<file path="config.mk">
export PLATFORM = asap7
export DESIGN_NAME = serial_full_subtractor
export DESIGN_NICKNAME = d
export VERILOG_FILES = /design/src/rtl/serial_full_subtractor.sv
export SDC_FILE = /design/constraint.sdc
export NUM_CORES = 1
export LEC_CHECK = 0
export CAP_MARGIN = 25
export CORE_MARGIN = 1
export CORE_UTILIZATION = 62
export CORNER = BC
export CTS_CLUSTER_DIAMETER = 30
export DETAILED_ROUTE_END_ITERATION = 6
export DONT_BUFFER_PORTS = 1
export GPL_ROUTABILITY_DRIVEN = 0
export PLACE_DENSITY = 0.8
export SLEW_MARGIN = 20
export SYNTH_ARGS = -nofsm -noshare
export SYNTH_HDL_FRONTEND = slang
export SYNTH_SLANG_ARGS = --single-unit
</file>
<file path="constraint.sdc">
# times in ps, capacitances in fF
create_clock -name clk -period 180 [get_ports clk]
set_input_delay 45 -clock clk [delete_from_list [all_inputs] [get_ports clk]]
set_output_delay 45 -clock clk [all_outputs]
set_load 5 [all_outputs]
</file>
<file path="src/rtl/serial_full_subtractor.sv">
// Bit-serial WIDTH-bit subtractor: diff = a - b - bin, one bit per clock, LSB first.
// A 1-bit full-subtractor cell feeds a borrow flip-flop; a small IDLE/RUN/DONE
// controller provides a start/done handshake toward a controlling FSM.
module serial_full_subtractor #(
    parameter int WIDTH = 8
) (
    input  logic             clk,
    input  logic             rst_n,
    input  logic             start,
    input  logic [WIDTH-1:0] a,
    input  logic [WIDTH-1:0] b,
    input  logic             bin,
    output logic             busy,
    output logic             done,
    output logic [WIDTH-1:0] diff,
    output logic             bout
);

    localparam int CW = (WIDTH > 1) ? $clog2(WIDTH) : 1;
    localparam logic [CW-1:0] LAST_BIT = CW'(WIDTH - 1);

    typedef enum logic [1:0] {
        IDLE = 2'd0,
        RUN  = 2'd1,
        DONE = 2'd2
    } state_t;

    state_t           state_q;
    logic [WIDTH-1:0] shA_q;
    logic [WIDTH-1:0] shB_q;
    logic [WIDTH-1:0] result_q;
    logic [WIDTH-1:0] diff_q;
    logic [CW-1:0]    cnt_q;
    logic             borrow_q;
    logic             busy_q;
    logic             done_q;
    logic             bout_q;

    logic             diffBit_d;
    logic             borrow_d;
    logic [WIDTH-1:0] result_d;

    // Full-subtractor cell on the current LSBs and the stored borrow.
    always_comb begin
        diffBit_d = shA_q[0] ^ shB_q[0] ^ borrow_q;
        borrow_d  = (~shA_q[0] & shB_q[0]) | (~(shA_q[0] ^ shB_q[0]) & borrow_q);
        result_d  = {diffBit_d, result_q[WIDTH-1:1]};
    end

    // Controller, shift registers, borrow flip-flop and registered outputs.
    always_ff @(posedge clk or negedge rst_n) begin
        if (!rst_n) begin
            state_q  <= IDLE;
            shA_q    <= '0;
            shB_q    <= '0;
            result_q <= '0;
            diff_q   <= '0;
            cnt_q    <= '0;
            borrow_q <= 1'b0;
            busy_q   <= 1'b0;
            done_q   <= 1'b0;
            bout_q   <= 1'b0;
        end else begin
            case (state_q)
                IDLE, DONE: begin
                    done_q <= 1'b0;
                    if (start) begin
                        shA_q    <= a;
                        shB_q    <= b;
                        borrow_q <= bin;
                        result_q <= '0;
                        cnt_q    <= '0;
                        busy_q   <= 1'b1;
                        state_q  <= RUN;
                    end else begin
                        busy_q  <= 1'b0;
                        state_q <= IDLE;
                    end
                end
                RUN: begin
                    shA_q    <= {1'b0, shA_q[WIDTH-1:1]};
                    shB_q    <= {1'b0, shB_q[WIDTH-1:1]};
                    result_q <= result_d;
                    borrow_q <= borrow_d;
                    cnt_q    <= cnt_q + 1'b1;
                    if (cnt_q == LAST_BIT) begin
                        diff_q  <= result_d;
                        bout_q  <= borrow_d;
                        busy_q  <= 1'b0;
                        done_q  <= 1'b1;
                        state_q <= DONE;
                    end
                end
                default: begin
                    busy_q  <= 1'b0;
                    done_q  <= 1'b0;
                    state_q <= IDLE;
                end
            endcase
        end
    end

    assign busy = busy_q;
    assign done = done_q;
    assign diff = diff_q;
    assign bout = bout_q;

endmodule

</file>
<file path="asap7_excerpts/config.mk">
# From asap7/config.mk (excerpt)
# A value set with ?= is a default, which the design's own settings replace.
export DONT_USE_CELLS          = *x1p*_ASAP7* *xp*_ASAP7*
export DONT_USE_CELLS          += SDF* ICG*
export IO_PLACER_H             ?= M4
export IO_PLACER_V             ?= M5
export MIN_ROUTING_LAYER       ?= M2
export MIN_CLK_ROUTING_LAYER   ?= M4
export MAX_ROUTING_LAYER       ?= M7
</file>
<file path="asap7_excerpts/tech.lef">
# From asap7/lef/asap7_tech_1x_201209.lef (excerpt)
LAYER M1
  TYPE ROUTING ;
  DIRECTION VERTICAL ;
  PITCH 0.036 ;
  WIDTH 0.018 ;
END M1
LAYER M2
  TYPE ROUTING ;
  DIRECTION HORIZONTAL ;
  WIDTH 0.018 ;
  PITCH 0.045 0.036 ;
END M2
LAYER M3
  TYPE ROUTING ;
  DIRECTION VERTICAL ;
  PITCH 0.036 ;
  WIDTH 0.018 ;
END M3
LAYER M4
  TYPE ROUTING ;
  DIRECTION HORIZONTAL ;
  PITCH 0.048 ;
  WIDTH 0.024 ;
END M4
LAYER M5
  TYPE ROUTING ;
  DIRECTION VERTICAL ;
  PITCH 0.048 ;
  WIDTH 0.024 ;
END M5
LAYER M6
  TYPE ROUTING ;
  DIRECTION HORIZONTAL ;
  PITCH 0.064 ;
  WIDTH 0.032 ;
END M6
LAYER M7
  TYPE ROUTING ;
  DIRECTION VERTICAL ;
  PITCH 0.064 ;
  WIDTH 0.032 ;
  TYPE ROUTING ;
  DIRECTION VERTICAL ;
END M7
# From asap7/lef/asap7sc7p5t_28_R_1x_220121a.lef (excerpt)
SITE asap7sc7p5t
  CLASS CORE ;
  SIZE 0.054 BY 0.270 ;
END asap7sc7p5t
</file>
<file path="asap7_excerpts/setRC.tcl">
# From asap7/setRC.tcl (excerpt)
# kohm/um and fF/um, for estimates until the routed wires are extracted.
set_layer_rc -layer M2 -resistance 4.62311E-02 -capacitance 1.84542E-01
set_layer_rc -layer M3 -resistance 3.63251E-02 -capacitance 1.53955E-01
set_layer_rc -layer M4 -resistance 2.03083E-02 -capacitance 1.89434E-01
set_layer_rc -layer M5 -resistance 1.93005E-02 -capacitance 1.71593E-01
set_layer_rc -layer M6 -resistance 1.18619E-02 -capacitance 1.76146E-01
set_layer_rc -layer M7 -resistance 1.25311E-02 -capacitance 1.47030E-01
set_wire_rc -signal -resistance 3.23151E-02 -capacitance 1.73323E-01
set_wire_rc -clock -resistance 5.13971E-02 -capacitance 1.44549E-01
</file>
<file path="asap7_excerpts/cells.lib">
/* Excerpt of the cell library that the flow read, with its values unchanged. It holds, for a
   selection of cell families, the type with the most total area after synthesis (run 1). It also
   covers part of the worst setup path after layout (run 1). Some of that path's arcs have their
   delay table, with only the index points near the path's slews and loads. Units and nominal
   conditions, the same in each file, are given once. Other cells, attributes and tables are
   omitted. */
/* asap7/lib/NLDM/asap7sc7p5t_AO_RVT_FF_nldm_211120.lib.gz */
library (asap7sc7p5t_AO_RVT_FF_nldm_211120) {
  delay_model : table_lookup;
  capacitive_load_unit (1,ff);
  leakage_power_unit : "1pW";
  time_unit : "1ps";
  voltage_unit : "1V";
  nom_temperature : 0;
  nom_voltage : 0.77;
  operating_conditions (PVT_0P77V_0C) {
    process : 1;
    temperature : 0;
    voltage : 0.77;
  }
  cell (AO221x2_ASAP7_75t_R) {
    area : 0.16038;
    leakage_power () {
      value : 116.013;
    }
    pin (Y) {
      direction : output;
      function : "(A1 * A2) + (B1 * B2) + (C)";
    }
    pin (A1) {
      direction : input;
      capacitance : 0.523944;
    }
    pin (A2) {
      direction : input;
      capacitance : 0.489429;
    }
    pin (B1) {
      direction : input;
      capacitance : 0.570629;
    }
    pin (B2) {
      direction : input;
      capacitance : 0.537131;
    }
    pin (C) {
      direction : input;
      capacitance : 0.533998;
    }
  }
}
/* asap7/lib/NLDM/asap7sc7p5t_INVBUF_RVT_FF_nldm_220122.lib.gz */
library (asap7sc7p5t_INVBUF_RVT_FF_nldm_211120) {
  lu_table_template (delay_template_7x7_x1) {
    variable_1 : input_net_transition;
    variable_2 : total_output_net_capacitance;
  }
  cell (BUFx4f_ASAP7_75t_R) {
    area : 0.11664;
    pin (Y) {
      direction : output;
      function : "A";
      timing () {
        related_pin : "A";
        timing_sense : positive_unate;
        timing_type : combinational;
        cell_rise (delay_template_7x7_x1) {
          index_1 ("10, 20, 40");
          index_2 ("11.52, 23.04");
          values ( \
            "20.2855, 28.1012", \
            "22.9114, 30.6994", \
            "26.6022, 34.4183" \
          );
        }
      }
    }
    pin (A) {
      direction : input;
      capacitance : 1.08995;
    }
  }
  cell (INVx1_ASAP7_75t_R) {
    area : 0.04374;
    leakage_power () {
      value : 32.6162;
    }
    pin (Y) {
      direction : output;
      function : "!A";
    }
    pin (A) {
      direction : input;
      capacitance : 0.683716;
    }
  }
  cell (INVx2_ASAP7_75t_R) {
    area : 0.05832;
    pin (Y) {
      direction : output;
      function : "!A";
      timing () {
        related_pin : "A";
        timing_sense : negative_unate;
        timing_type : combinational;
        cell_rise (delay_template_7x7_x1) {
          index_1 ("20, 40");
          index_2 ("1.44, 2.88, 5.76");
          values ( \
            "8.25895, 11.2629, 15.8389", \
            "10.978, 14.9511, 21.1601" \
          );
        }
      }
    }
    pin (A) {
      direction : input;
      capacitance : 1.32045;
    }
  }
}
/* asap7/lib/NLDM/asap7sc7p5t_OA_RVT_FF_nldm_211120.lib.gz */
library (asap7sc7p5t_OA_RVT_FF_nldm_211120) {
  cell (OAI22x1_ASAP7_75t_R) {
    area : 0.1458;
    leakage_power () {
      value : 120.078;
    }
    pin (Y) {
      direction : output;
      function : "(!A1 * !A2) + (!B1 * !B2)";
    }
    pin (A1) {
      direction : input;
      capacitance : 1.19764;
    }
    pin (A2) {
      direction : input;
      capacitance : 1.33519;
    }
    pin (B1) {
      direction : input;
      capacitance : 1.10439;
    }
    pin (B2) {
      direction : input;
      capacitance : 1.24926;
    }
  }
}
/* asap7/lib/NLDM/asap7sc7p5t_SIMPLE_RVT_FF_nldm_211120.lib.gz */
library (asap7sc7p5t_SIMPLE_RVT_FF_nldm_250407) {
  cell (AND3x1_ASAP7_75t_R) {
    area : 0.08748;
    cell_leakage_power : 64.4823;
    leakage_power () {
      value : 64.4823;
    }
    pin (Y) {
      direction : output;
      function : "(A * B * C)";
    }
    pin (A) {
      direction : input;
      capacitance : 0.653322;
    }
    pin (B) {
      direction : input;
      capacitance : 0.612447;
    }
    pin (C) {
      direction : input;
      capacitance : 0.645417;
    }
  }
}
/* asap7/lib/NLDM/asap7sc7p5t_SEQ_RVT_FF_nldm_220123.lib */
library (asap7sc7p5t_SEQ_RVT_FF_nldm_220123) {
  lu_table_template (delay_template_7x7) {
    variable_1 : input_net_transition;
    variable_2 : total_output_net_capacitance;
  }
  cell (DFFASRHQNx1_ASAP7_75t_R) {
    area : 0.37908;
    leakage_power () {
      value : 190.671;
    }
    pin (QN) {
      direction : output;
      function : "IQN";
      timing () {
        related_pin : "CLK";
        timing_sense : non_unate;
        timing_type : rising_edge;
        cell_fall (delay_template_7x7) {
          index_1 ("20, 40");
          index_2 ("1.44, 2.88");
          values ( \
            "44.7739, 51.0991", \
            "48.9207, 55.2367" \
          );
        }
      }
    }
    pin (CLK) {
      direction : input;
      capacitance : 0.503152;
    }
    pin (D) {
      direction : input;
      capacitance : 0.623429;
    }
    pin (RESETN) {
      direction : input;
      capacitance : 0.802909;
    }
    pin (SETN) {
      direction : input;
      capacitance : 1.16446;
    }
    ff (IQN,IQNN) {
      clear : "!SETN";
      clocked_on : "CLK";
      next_state : "!D";
      preset : "!RESETN";
    }
  }
}
</file>
Cells and area after synthesis (run 1), for the excerpt's cell types
- cells by type (cell type ; count ; total area (sq um)):
    DFFASRHQNx1 ; 38 ; 14.405
    AND3x1 ; 16 ; 1.400
    INVx1 ; 31 ; 1.356
    AO221x2 ; 8 ; 1.283
    OAI22x1 ; 6 ; 0.875
    BUFx4f ; 1 ; 0.117
    INVx2 ; 1 ; 0.058
    other types (21) ; 57 ; 6.503
    all cells ; 158 ; 25.996

Cell delays on the worst setup path of the routed design (run 1)
Loads are pin plus wire capacitance. Wire resistance can move a delay away from a plain table lookup.
- kind: reg2out
- launch clock arrival: 38.2 ps
- arcs (cell type ; arc ; edge in and out ; input wire delay (ps) ; input slew (ps) ; fanout ; output load (fF) ; arc delay (ps)):
    DFFASRHQNx1 ; CLK to QN ; rise to fall ; 0.0 ; 26.6 ; 2 ; 2.21 ; 49.5
    INVx2 ; A to Y ; fall to rise ; 0.2 ; 23.8 ; 6 ; 5.17 ; 15.5
    BUFx4f ; A to Y ; rise to rise ; 0.4 ; 21.5 ; 11 ; 12.77 ; 23.4
- arrival time: 128.6 ps
- data required time: 135.0 ps
- slack: 6.4 ps

==> metrics.md, run 1 <==
| Metric | Value |
|---|---|
| GRT Resource Usage Total | `7.85%` |
| Worst-margin pin slew | `115 ps` |
| Slew Limit Fails | `0` |
| Post-DP HPWL | `307 um` |
| Commonest cells in the netlist | `38 x DFFASRHQNx1, 31 x INVx1, 16 x AND3x1` |
| Detailed-route wire length per cell | `1.71 um` |
| Synth Area per Inst | `0.165 um2` |
| Core Util, Final | `73.7%` |
| Die H | `8.48 um` |
| PD cells | `51,500 nW/um2` |
| Number of global-route vias before repair | `1,428` |
| Worst hold path class | `input pin to register` |
| Core area | `39.9 um2` |
| Ys flop type | `DFFASRHQNx1` |
| Most area-consuming cells after synthesis | `DFFASRHQNx1 55%, AND3x1 5.4%, INVx1 5.2%` |
| Clock Tree Buf Depth | `2` |
| Grt total ovfl | `0` |
| Max Cap Viol | `0` |
| Final antenna-violating net count | `0` |
| Clk_skew | `4.54 ps` |
| Wire length after detailed routing | `421 um` |
| Worst path cell trace | `INVx2 > BUFx4f` |
| Final #Nets | `220` |
| Starting Density | `65.1%` |
| Via count | `1,671` |
| Design area | `29.4 um2` |
| CP Capture Type | `output port` |
| H-tree level count | `2` |
| Clock Sinks | `38` |
| CTS tree | `built` |
| I/O pin count | `31` |
| Relative slew margins | `64.2%` |
| First-pass GRT wire length | `689 um` |
| Top cell type's share of synthesized area | `55.4%` |
| Synth area leader | `DFFASRHQNx1` |
| Sequential element share of the synthesized area | `55.4%` |
| Yosys warnings | `1` |
| Critical Path Start Type | `register` |
| CTS Buf Count | `5` |
| Synth unique cells | `28` |
| Run status | `finished clean` |
| Post-route insts no fill | `246` |
| Synth-to-layout area growth | `13.1%` |
| Final hold violations | `0` |
| Setup Crit Path Kind | `register to output port` |
| Final setup viols | `0` |
| Mapped cell area | `26.0 um2` |
| Cell row count | `23` |
| Clock-pin slew on the worst setup and hold paths | `27 ps` |
| Setup ws final | `6.41 ps` |
| Data arrival time of the critical path | `129 ps` |
| Root Driver | `BUFx2` |
| Vias per inst | `6.79` |
| Port bufs | `0` |
| Critical Path RT | `135 ps` |
| Antenna cells | `0` |
| Post-synthesis register bit count | `38` |
| Count leader, synth | `DFFASRHQNx1` |
| Crit Path Max Fanout | `11` |
| Cell Area, Placed | `28.1 um2` |
| CP peak stage delay | `49 ps` |
| Die ar. | `71.8 um2` |
| Share of layout cells above drive strength 1 | `17.0%` |
| Final min period | `174 ps` |
| Iteration-0 DRC Markers | `59` |
| Slowest CP cell | `DFFASRHQNx1` |
| Post-synthesis async set-or-reset flop share | `100%` |
| Setup TNS after final layout | `0 ps` |
| Max Fclk | `5760 MHz` |
| Placed Instances | `233` |
| VDD IR-drop max | `0.0155 V` |
| Synthesized netlist cell count | `158` |
| Dpl ws | `13.0 ps` |
| Period utilisation layout | `96.4%` |
| Pleak | `10.9 nW` |
| DR DRC count | `0` |
| Width of the chip | `8.48 um` |
| Largest net degree at the start of global routing | `39` |
| DR pass1 iterations | `4` |
| Clock insertion delay at the later pin of the skew report | `39 ps` |
-- power breakdown --
group	total, mW	switching [mW]	leakage, nW	internal (mW)
clock	0.206	0.0996	0.641	0.107
combinational	0.680	0.398	5.95	0.282
sequential	0.627	0.109	4.32	0.518
total	1.51	0.607	10.9	0.907
-- cells in the final DEF (no fill, tap or decap), drive strengths merged --
cell / instances
AO31: 1
OA31: 1
NAND2: 1
OR3: 2
NOR3: 1
AND4: 9
AND3: 16
TIEHI: 38
OR4: 1
OAI22: 6
DFFASRHQN: 38
FA: 1
BUF: 17
AO221: 15
AO21: 4
OA21: 1
OAI21: 1
AOI21: 9
AO32: 3
INV: 33
AND2: 2
-- sequential cells by signal, summed over array words and instances (netlist names) --
name,count
borrow_q,1
bout,1
diff,8
busy,1
done,1
shA_q,8
cnt_q,3
shB_q,8
result_q,7
-- worst max-delay path, delay by kind of cell (launching register included) --
kind | cells | cell delay, ps
buffers and inverters | 2 | 39
DFF | 1 | 49
-- cell families after synthesis --
family	Yosys count	synth area share, %
flops	38	55.4
other cells	1	0.168
simple gates	32	11.6
fa+ha+maj	1	0.785
compound gates	41	21.6
buf+inv	45	10.4
-- per-stage QoR --
step	total power [mW]	hold slack [ps]
3_3_place_gp	1.27	28.8
6_report	1.51	9.58
2_1_floorplan	1.26	28.1
4_1_cts	1.50	9.13
3_5_place_dp	1.28	28.9
5_1_grt	1.56	7.30
-- final timing paths --
path                                          from                       to  slack, ps  cells after the start
setup / recovery                  busy$_DFFE_PN0P_                     busy          6                      2
hold / removal                                a[7]     shA_q[7]$_DFFE_PN0P_         10                      1
setup reg to reg                  busy$_DFFE_PN0P_     shA_q[3]$_DFFE_PN0P_         10                      5
hold reg to reg            result_q[7]$_DFFE_PN0P_  result_q[6]$_DFFE_PN0P_         38                      1
max in group asynchronous                    rst_n     shB_q[6]$_DFFE_PN0P_        132                      1
min in group asynchronous                    rst_n         busy$_DFFE_PN0P_         26                      1
-- final cells by class --
cell class,instances,area (um2)
tie cells,38,1.66
clock buffers,8,0.846
well taps,46,1.34
fillers,175,10.5
repair buffers,9,0.802
inverters,33,1.50
flip-flops and latches,38,14.4
multi-input cells,74,8.85
-- what timing repair did --
action,CTS,global route
hold endpoints to repair,38,0
setup endpoints to repair,1,5
gates resized for setup,0,2
hold buffers,1,0
setup buffers,1,3
-- metal layers --
layer  wire (um)  up-vias  global-route usage [%]
M7             0        -                       0
M6             0        0                       0
M5            21        0                    3.25
M4            73       22                    3.51
M3           194      186                    13.6
M2           132      869                    18.8
M1             -      594                       -
Note: power is estimated with default switching activity, not from simulation.
==> inputs of run 2 (changes only) <==
--- a/config.mk
+++ b/config.mk
@@ -5,6 +5,7 @@
 export SDC_FILE = /design/constraint.sdc
 export NUM_CORES = 1
 export LEC_CHECK = 0
+export ABC_AREA = 1
 export CAP_MARGIN = 25
 export CORE_MARGIN = 1
 export CORE_UTILIZATION = 62
==> run 2 against run 1 <==
  * Cell area increased by 15%
  * Die area up 8.3%
  * Maximum frequency up 3.6%
  * Synthesized cell count up 20%
  * Power rose by 12%
  * Via count rose by 5.0%
  * Non-clock buffer count increased by 15
  * Clock-buffer cell count unchanged
  * Largest cell class unchanged
  * Register-to-register slack improved by 3 ps
  * Worst setup slack better by 6.1 ps
==> metrics.md, run 2 <==
| Metric | Value |
|---|---|
| Post-DP HPWL | `338 um (+9.9%)` |
| Worst-margin pin slew | `122 ps (+7.38 ps)` |
| Iteration-0 DRC Markers | `40 (-32%)` |
| Sequential element share of the synthesized area | `49.9% (-5.5 points)` |
| DR pass1 iterations | `4 (unchanged)` |
| Die H | `8.82 um (+4.1%)` |
| Port bufs | `0 (unchanged)` |
| Synth area leader | `DFFASRHQNx1` |
| Share of layout cells above drive strength 1 | `16.1% (-0.94 points)` |
| Postcts setup bufs | `0 (-1)` |
| Final #Nets | `269 (+22%)` |
| Clk_skew | `3.47 ps (-1.07 ps)` |
| Crit Path Max Fanout | `16 (+5)` |
| Worst R2R Path Depth | `6 (+1)` |
| M4 routed WL | `46 um (-37%)` |
| Clock insertion delay at the later pin of the skew report | `39 ps (about the same)` |
| Detailed-route wire length per cell | `1.56 um (-8.9%)` |
| R2R Path Start | `busy$_DFFE_PN0P_` |
| Mapped cell area | `28.8 um2 (+11%)` |
| Most area-consuming cells after synthesis | `DFFASRHQNx1 50%, NAND2x1 13%, AOI22x1 7.6%` |
| Post-synthesis register bit count | `38 (unchanged)` |
| Power Total | `1.70 mW (+12%)` |
| Cell internal pwr | `0.897 mW (-1.1%)` |
| Final min period | `168 ps (-6.09 ps)` |
| Cell Area, Placed | `31.9 um2 (+14%)` |
| Pleak | `14.5 nW (+33%)` |
| Commonest cells in the netlist | `44 x NAND2x1, 39 x INVx1, 38 x DFFASRHQNx1` |
| Core area | `43.7 um2 (+9.6%)` |
| Final hold violations | `0 (unchanged)` |
| Run status | `finished clean` |
| CP Capture Type | `register` |
| Data arrival time of the critical path | `194 ps (+65 ps)` |
| RSZ-0062 raised after global routing | `false` |
| Compound-Gate Fraction of Synth Area | `17.0% (-4.6 points)` |
| Placed Instances | `274 (+18%)` |
| DRT M2 WL | `155 um (+17%)` |
| VDD IR-drop max | `0.0114 V (-27%)` |
| I/O pin count | `31 (unchanged)` |
| Max Cap Viol | `0 (unchanged)` |
| Synthesized netlist cell count | `189 (+20%)` |
| Relative slew margins | `61.9% (-2.3 points)` |
| Post-CTS sizing | `0 (unchanged)` |
| Final setup viols | `0 (unchanged)` |
| PD cells | `50,200 nW/um2 (-2.5%)` |
| Commonest non-fill, non-tap cell in the layout | `NAND2x1` |
| Switch share | `47.2% (+7.1 points)` |
| Critical Path RT | `206 ps (+71 ps)` |
| Period utilisation layout | `93.1% (-3.4 points)` |
| First-pass GRT wire length | `770 um (+12%)` |
| Count leader, synth | `NAND2x1` |
| Largest family of logic cells by synthesized area | `simple AND/OR/NAND/NOR gates` |
| Net Switching | `0.802 mW (+32%)` |
| Synthesized-area fraction occupied by xor and xnor cells | `0.556% (+0.56 points)` |
| Vias per inst | `5.91 (-13%)` |
| Starting Density | `65.9% (+0.79 points)` |
| Flop pwr share | `34.4% (-7.1 points)` |
| Yosys warnings | `1 (unchanged)` |
| WHS Path Cells | `2 (+1)` |
| Post-synthesis async set-or-reset flop share | `100% (unchanged)` |
| Synth-to-layout area growth | `17.4%` |
| Ys flop type | `DFFASRHQNx1` |
| Final antenna-violating net count | `0 (unchanged)` |
| M3 wire len | `235 um (+21%)` |
| Clock-pin slew on the worst setup and hold paths | `24 ps (-2 ps)` |
| Post-synthesis adder-cell area fraction | `0.708% (-0.077 points)` |
| Setup TNS after final layout | `0 ps (unchanged)` |
| Root Driver | `BUFx2` |
| Setup Crit Path Kind | `register to register` |
| Max Fclk | `5970 MHz (+3.6%)` |
| Via count | `1,755 (+5.0%)` |
| Core Util, Final | `77.4% (+3.7 points)` |
| Worst Setup SP | `busy$_DFFE_PN0P_` |
| Hold Buf Count CTS | `1 (unchanged)` |
| CTS Buf Count | `5 (unchanged)` |
| Largest net degree at the start of global routing | `39 (unchanged)` |
| Fin Hold WS | `2.16 ps (-7.42 ps)` |
| Design area | `33.9 um2 (+15%)` |
| Clock Sinks | `38 (unchanged)` |
| Die ar. | `77.8 um2 (+8.3%)` |
| DR DRC count | `0 (unchanged)` |
| Cell row count | `24 (+4.3%)` |
| GRT Resource Usage Total | `7.90% (+0.049 points)` |
| Number of global-route vias before repair | `1,622 (+14%)` |
| Min-delay src | `b[4]` |
| Grt total ovfl | `0 (unchanged)` |
| Post-synthesis simple-gate area fraction | `22.4% (+11 points)` |
| Width of the chip | `8.82 um (+4.1%)` |
| Clock Tree Buf Depth | `2 (unchanged)` |
| Synth Area per Inst | `0.153 um2 (-7.3%)` |
| Critical Path Start Type | `register` |
| Power share of the clock group | `12.4% (-1.2 points)` |
| Top cell type's share of synthesized area | `49.9% (-5.5 points)` |
| Combinational power share | `53.2% (+8.3 points)` |
| CTS tree | `built` |
| Wire length after detailed routing | `463 um (+10%)` |
| Slew Limit Fails | `0 (unchanged)` |
| Setup ws final | `12.5 ps (+6.09 ps)` |
| Post-route insts no fill | `297 (+21%)` |
| Worst hold path class | `input pin to register` |
| H-tree level count | `2 (unchanged)` |
| Synth unique cells | `21 (-25%)` |
| Dpl ws | `18.0 ps (+4.95 ps)` |
| Antenna cells | `0 (unchanged)` |
| Commonest cells after routing, fill and taps aside | `44 x NAND2x1, 39 x INVx1, 38 x DFFASRHQNx1, 38 x TIEHIx1, 21 x BUFx2` |
==> run 2: critical path, cell delays in order (launching register included) <==
cell and delay (ps):
DFFASRHQNx1 46, BUFx3 20, NAND2x2 22, INVx5 8, NOR2x2 29, NAND2x1 13
NAND2x1 12
==> run 2: metal layers <==
layer	track usage, %	share of wire (%)
M3	15.0	51
M6	0	0
M2	17.7	33
M5	3.84	5.4
M7	0	0
M4	2.45	9.9
==> run 2: final timing paths <==
| path | to | slack [ps] |
|---|---|---|
| setup / recovery | shA_q[5]$_DFFE_PN0P_ | 12 |
| setup reg to reg | shA_q[5]$_DFFE_PN0P_ | 12 |
| min in group asynchronous | shA_q[4]$_DFFE_PN0P_ | 25 |
| max in group asynchronous | result_q[2]$_DFFE_PN0P_ | 129 |
| hold reg to reg | result_q[1]$_DFFE_PN0P_ | 38 |
| hold / removal | shB_q[4]$_DFFE_PN0P_ | 2 |
==> run 2: logic make-up after synthesis <==
kind of cell	after synthesis
adders and majority gates	1
xor gates and xnor gates	1
buffers and inverters	50
AOI/OAI and AO/OA	36
other	1
and+or+nand+nor	62
DFF	38
==> run 2: final cells by class <==
type | instances | area [um2]
tie cells | 38 | 1.66
well taps | 48 | 1.40
repair buffers | 24 | 1.94
multi-input cells | 100 | 11.7
clock buffers | 8 | 0.846
fillers | 213 | 9.89
flip-flops and latches | 38 | 14.4
inverters | 41 | 1.87
==> run 2: power groups by stage <==
stage / clock network, mW / logic (mW) / registers (mW)
after floorplan: 0 / 0.814 / 0.588
after global placement: 0 / 0.870 / 0.593
after CTS: 0.212 / 0.897 / 0.585
final: 0.211 / 0.904 / 0.584
after global routing: 0.223 / 0.947 / 0.591
after detailed placement: 0 / 0.886 / 0.595
==> inputs of run 3 (changes only) <==
--- a/config.mk
+++ b/config.mk
@@ -7,14 +7,16 @@
 export LEC_CHECK = 0
 export ABC_AREA = 1
 export CAP_MARGIN = 25
+export CELL_PAD_IN_SITES_DETAIL_PLACEMENT = 0
+export CELL_PAD_IN_SITES_GLOBAL_PLACEMENT = 1
 export CORE_MARGIN = 1
-export CORE_UTILIZATION = 62
+export CORE_UTILIZATION = 51
 export CORNER = BC
 export CTS_CLUSTER_DIAMETER = 30
 export DETAILED_ROUTE_END_ITERATION = 6
 export DONT_BUFFER_PORTS = 1
 export GPL_ROUTABILITY_DRIVEN = 0
-export PLACE_DENSITY = 0.8
+export PLACE_DENSITY_LB_ADDON = 0.1
 export SLEW_MARGIN = 20
 export SYNTH_ARGS = -nofsm -noshare
 export SYNTH_HDL_FRONTEND = slang
==> run 3 against run 2 <==
  * Critical path depth did not move
  * Sequential cell count did not move
  * Final cell count rose by 2.0%
  * First-iteration DRC count fell by 13%
  * Worst setup slack got worse by 1.5 ps
  * Die area rose by 16%
  * Worst hold slack barely moved
  * Utilization fell by 15 points
  * Combinational power fell by 3.1%
  * Maximum frequency fell by 0.90%
  * Non-clock buffer count did not move
  * Global-route usage fell by 1.3 points
==> metrics.md, run 3 (synthesized netlist as in run 2, its figures left out) <==
| Metric | Value |
|---|---|
| Max Fclk | `5920 MHz (-0.90%)` |
| Fillers | `297 (+39%)` |
| Data arrival time of the critical path | `195 ps (about the same)` |
| Port bufs | `0 (unchanged)` |
| H-tree level count | `2 (unchanged)` |
| Core area | `54.3 um2 (+24%)` |
| Number of global-route vias before repair | `1,621 (-0.062%)` |
| Clock insertion delay at the later pin of the skew report | `39 ps (about the same)` |
| Max Cap Viol | `0 (unchanged)` |
| Worst-margin pin slew | `130 ps (+8.22 ps)` |
| Die ar. | `90.6 um2 (+16%)` |
| Iteration-0 DRC Markers | `35 (-13%)` |
| Share of layout cells above drive strength 1 | `16.1% (unchanged)` |
| Synth-to-layout area growth | `18.0%` |
| Critical Path Start Type | `register` |
| Vias per inst | `5.79 (-2.1%)` |
| Commonest cells after routing, fill and taps aside | `44 x NAND2x1, 39 x INVx1, 38 x DFFASRHQNx1, 38 x TIEHIx1, 21 x BUFx2` |
| First-pass GRT wire length | `744 um (-3.4%)` |
| Pleak | `14.6 nW (+0.47%)` |
| PD cells | `49,500 nW/um2 (-1.3%)` |
| Final hold violations | `0 (unchanged)` |
| Final setup viols | `0 (unchanged)` |
| Width of the chip | `9.52 um (+7.9%)` |
| Cell Area, Placed | `32.0 um2 (+0.27%)` |
| Clock Sinks | `38 (unchanged)` |
| Clk_skew | `3.05 ps (-0.427 ps)` |
| Antenna cells | `0 (unchanged)` |
| GRT Resource Usage Total | `6.56% (-1.3 points)` |
| Via count | `1,753 (-0.11%)` |
| Wire length after detailed routing | `448 um (-3.2%)` |
| Detailed-route wire length per cell | `1.48 um (-5.2%)` |
| DR DRC count | `0 (unchanged)` |
| Clock-pin slew on the worst setup and hold paths | `26 ps (+2 ps)` |
| Slew Limit Fails | `0 (unchanged)` |
| CTS tree | `built` |
| Commonest non-fill, non-tap cell in the layout | `NAND2x1` |
| Worst hold path class | `input pin to register` |
| Power Total | `1.69 mW (-0.77%)` |
| Cell row count | `27 (+13%)` |
| Clock Tree Buf Depth | `2 (unchanged)` |
| Largest net degree at the start of global routing | `39 (unchanged)` |
| Period utilisation layout | `93.9% (+0.85 points)` |
| RSZ-0062 raised after global routing | `false` |
| Final min period | `169 ps (+1.53 ps)` |
| CP Capture Type | `register` |
| Starting Density | `53.1% (-13 points)` |
| Critical Path RT | `206 ps (about the same)` |
| Dpl ws | `17.9 ps (-0.141 ps)` |
| Run status | `finished clean` |
| Root Driver | `BUFx2` |
| Post-DP HPWL | `322 um (-4.7%)` |
| CTS Buf Count | `5 (unchanged)` |
| Crit Path Max Fanout | `16 (unchanged)` |
| Design area | `34.0 um2 (+0.52%)` |
| Grt total ovfl | `0 (unchanged)` |
| Final antenna-violating net count | `0 (unchanged)` |
| DR pass1 iterations | `2 (-2)` |
| Fin Hold WS | `2.17 ps (+0.00561 ps)` |
| I/O pin count | `31 (unchanged)` |
| Die H | `9.52 um (+7.9%)` |
| Final #Nets | `269 (unchanged)` |
| Setup Crit Path Kind | `register to register` |
| Setup ws final | `11.0 ps (-1.53 ps)` |
| Setup TNS after final layout | `0 ps (unchanged)` |
| Relative slew margins | `59.3% (-2.6 points)` |
| VDD IR-drop max | `0.00902 V (-21%)` |
[run 3: metal layers]
| layer | GRT usage (%) | part of all wire [%] | wire length, um | vias up |
|---|---|---|---|---|
| M6 | 0 | 0 | 0 | 0 |
| M4 | 2.62 | 8.5 | 38 | 26 |
| M5 | 3.02 | 5.4 | 24 | 0 |
| M2 | 14.4 | 39 | 176 | 986 |
| M7 | 0 | 0 | 0 | - |
| M1 | - | - | - | 665 |
| M3 | 12.3 | 47 | 209 | 76 |
[run 3: area by class of cell]
cell class                      instances  area, um2  area share, %
Clock buffer                            7      0.773           2.27
Clock inverter                          1     0.0875          0.257
Inverter                               41       1.87           5.48
Multi-Input combinational cell        100       11.7           34.5
Sequential cell                        38       14.4           42.3
Tap cell                               54       1.57           4.63
Tie cell                               38       1.66           4.88
Timing Repair Buffer                   24       1.92           5.66
[run 3: timing repair]
action | in CTS | in global routing
hold endpoints to repair | 40 | 13
setup buffers | 0 | 0
resized for setup | 0 | 0
hold buffers | 3 | 13
[run 3: worst max-delay path, cell delays in order, from the launching register on]
cell	delay (ps)
DFFASRHQNx1	46
BUFx3	20
NAND2x2	22
INVx5	8
NOR2x2	29
NAND2x1	13
NAND2x1	12
[run 3: final timing paths]
kind	start	end	slack, ps	cells after the start
min in group asynchronous	rst_n	shA_q[4]$_DFFE_PN0P_	23	1
setup / recovery	busy$_DFFE_PN0P_	shB_q[2]$_DFFE_PN0P_	11	6
hold / removal	a[2]	shA_q[2]$_DFFE_PN0P_	2	2
hold reg to reg	result_q[1]$_DFFE_PN0P_	result_q[1]$_DFFE_PN0P_	38	1
max in group asynchronous	rst_n	diff[1]$_DFFE_PN0P_	126	1
setup reg to reg	busy$_DFFE_PN0P_	shB_q[2]$_DFFE_PN0P_	11	6
[run 3: report_power, final]
group	total [mW]	switching [mW]	internal [mW]
sequential	0.595	0.0901	0.505
clock	0.214	0.110	0.104
combinational	0.876	0.600	0.276
[run 3: per-stage QoR]
stage | cells | util (%)
2_1_floorplan | 226 | -
3_3_place_gp | 279 | 58.9
3_5_place_dp | 279 | 58.9
4_1_cts | 290 | 60.9
5_1_grt | 303 | 62.6
6_report | 303 | 62.6
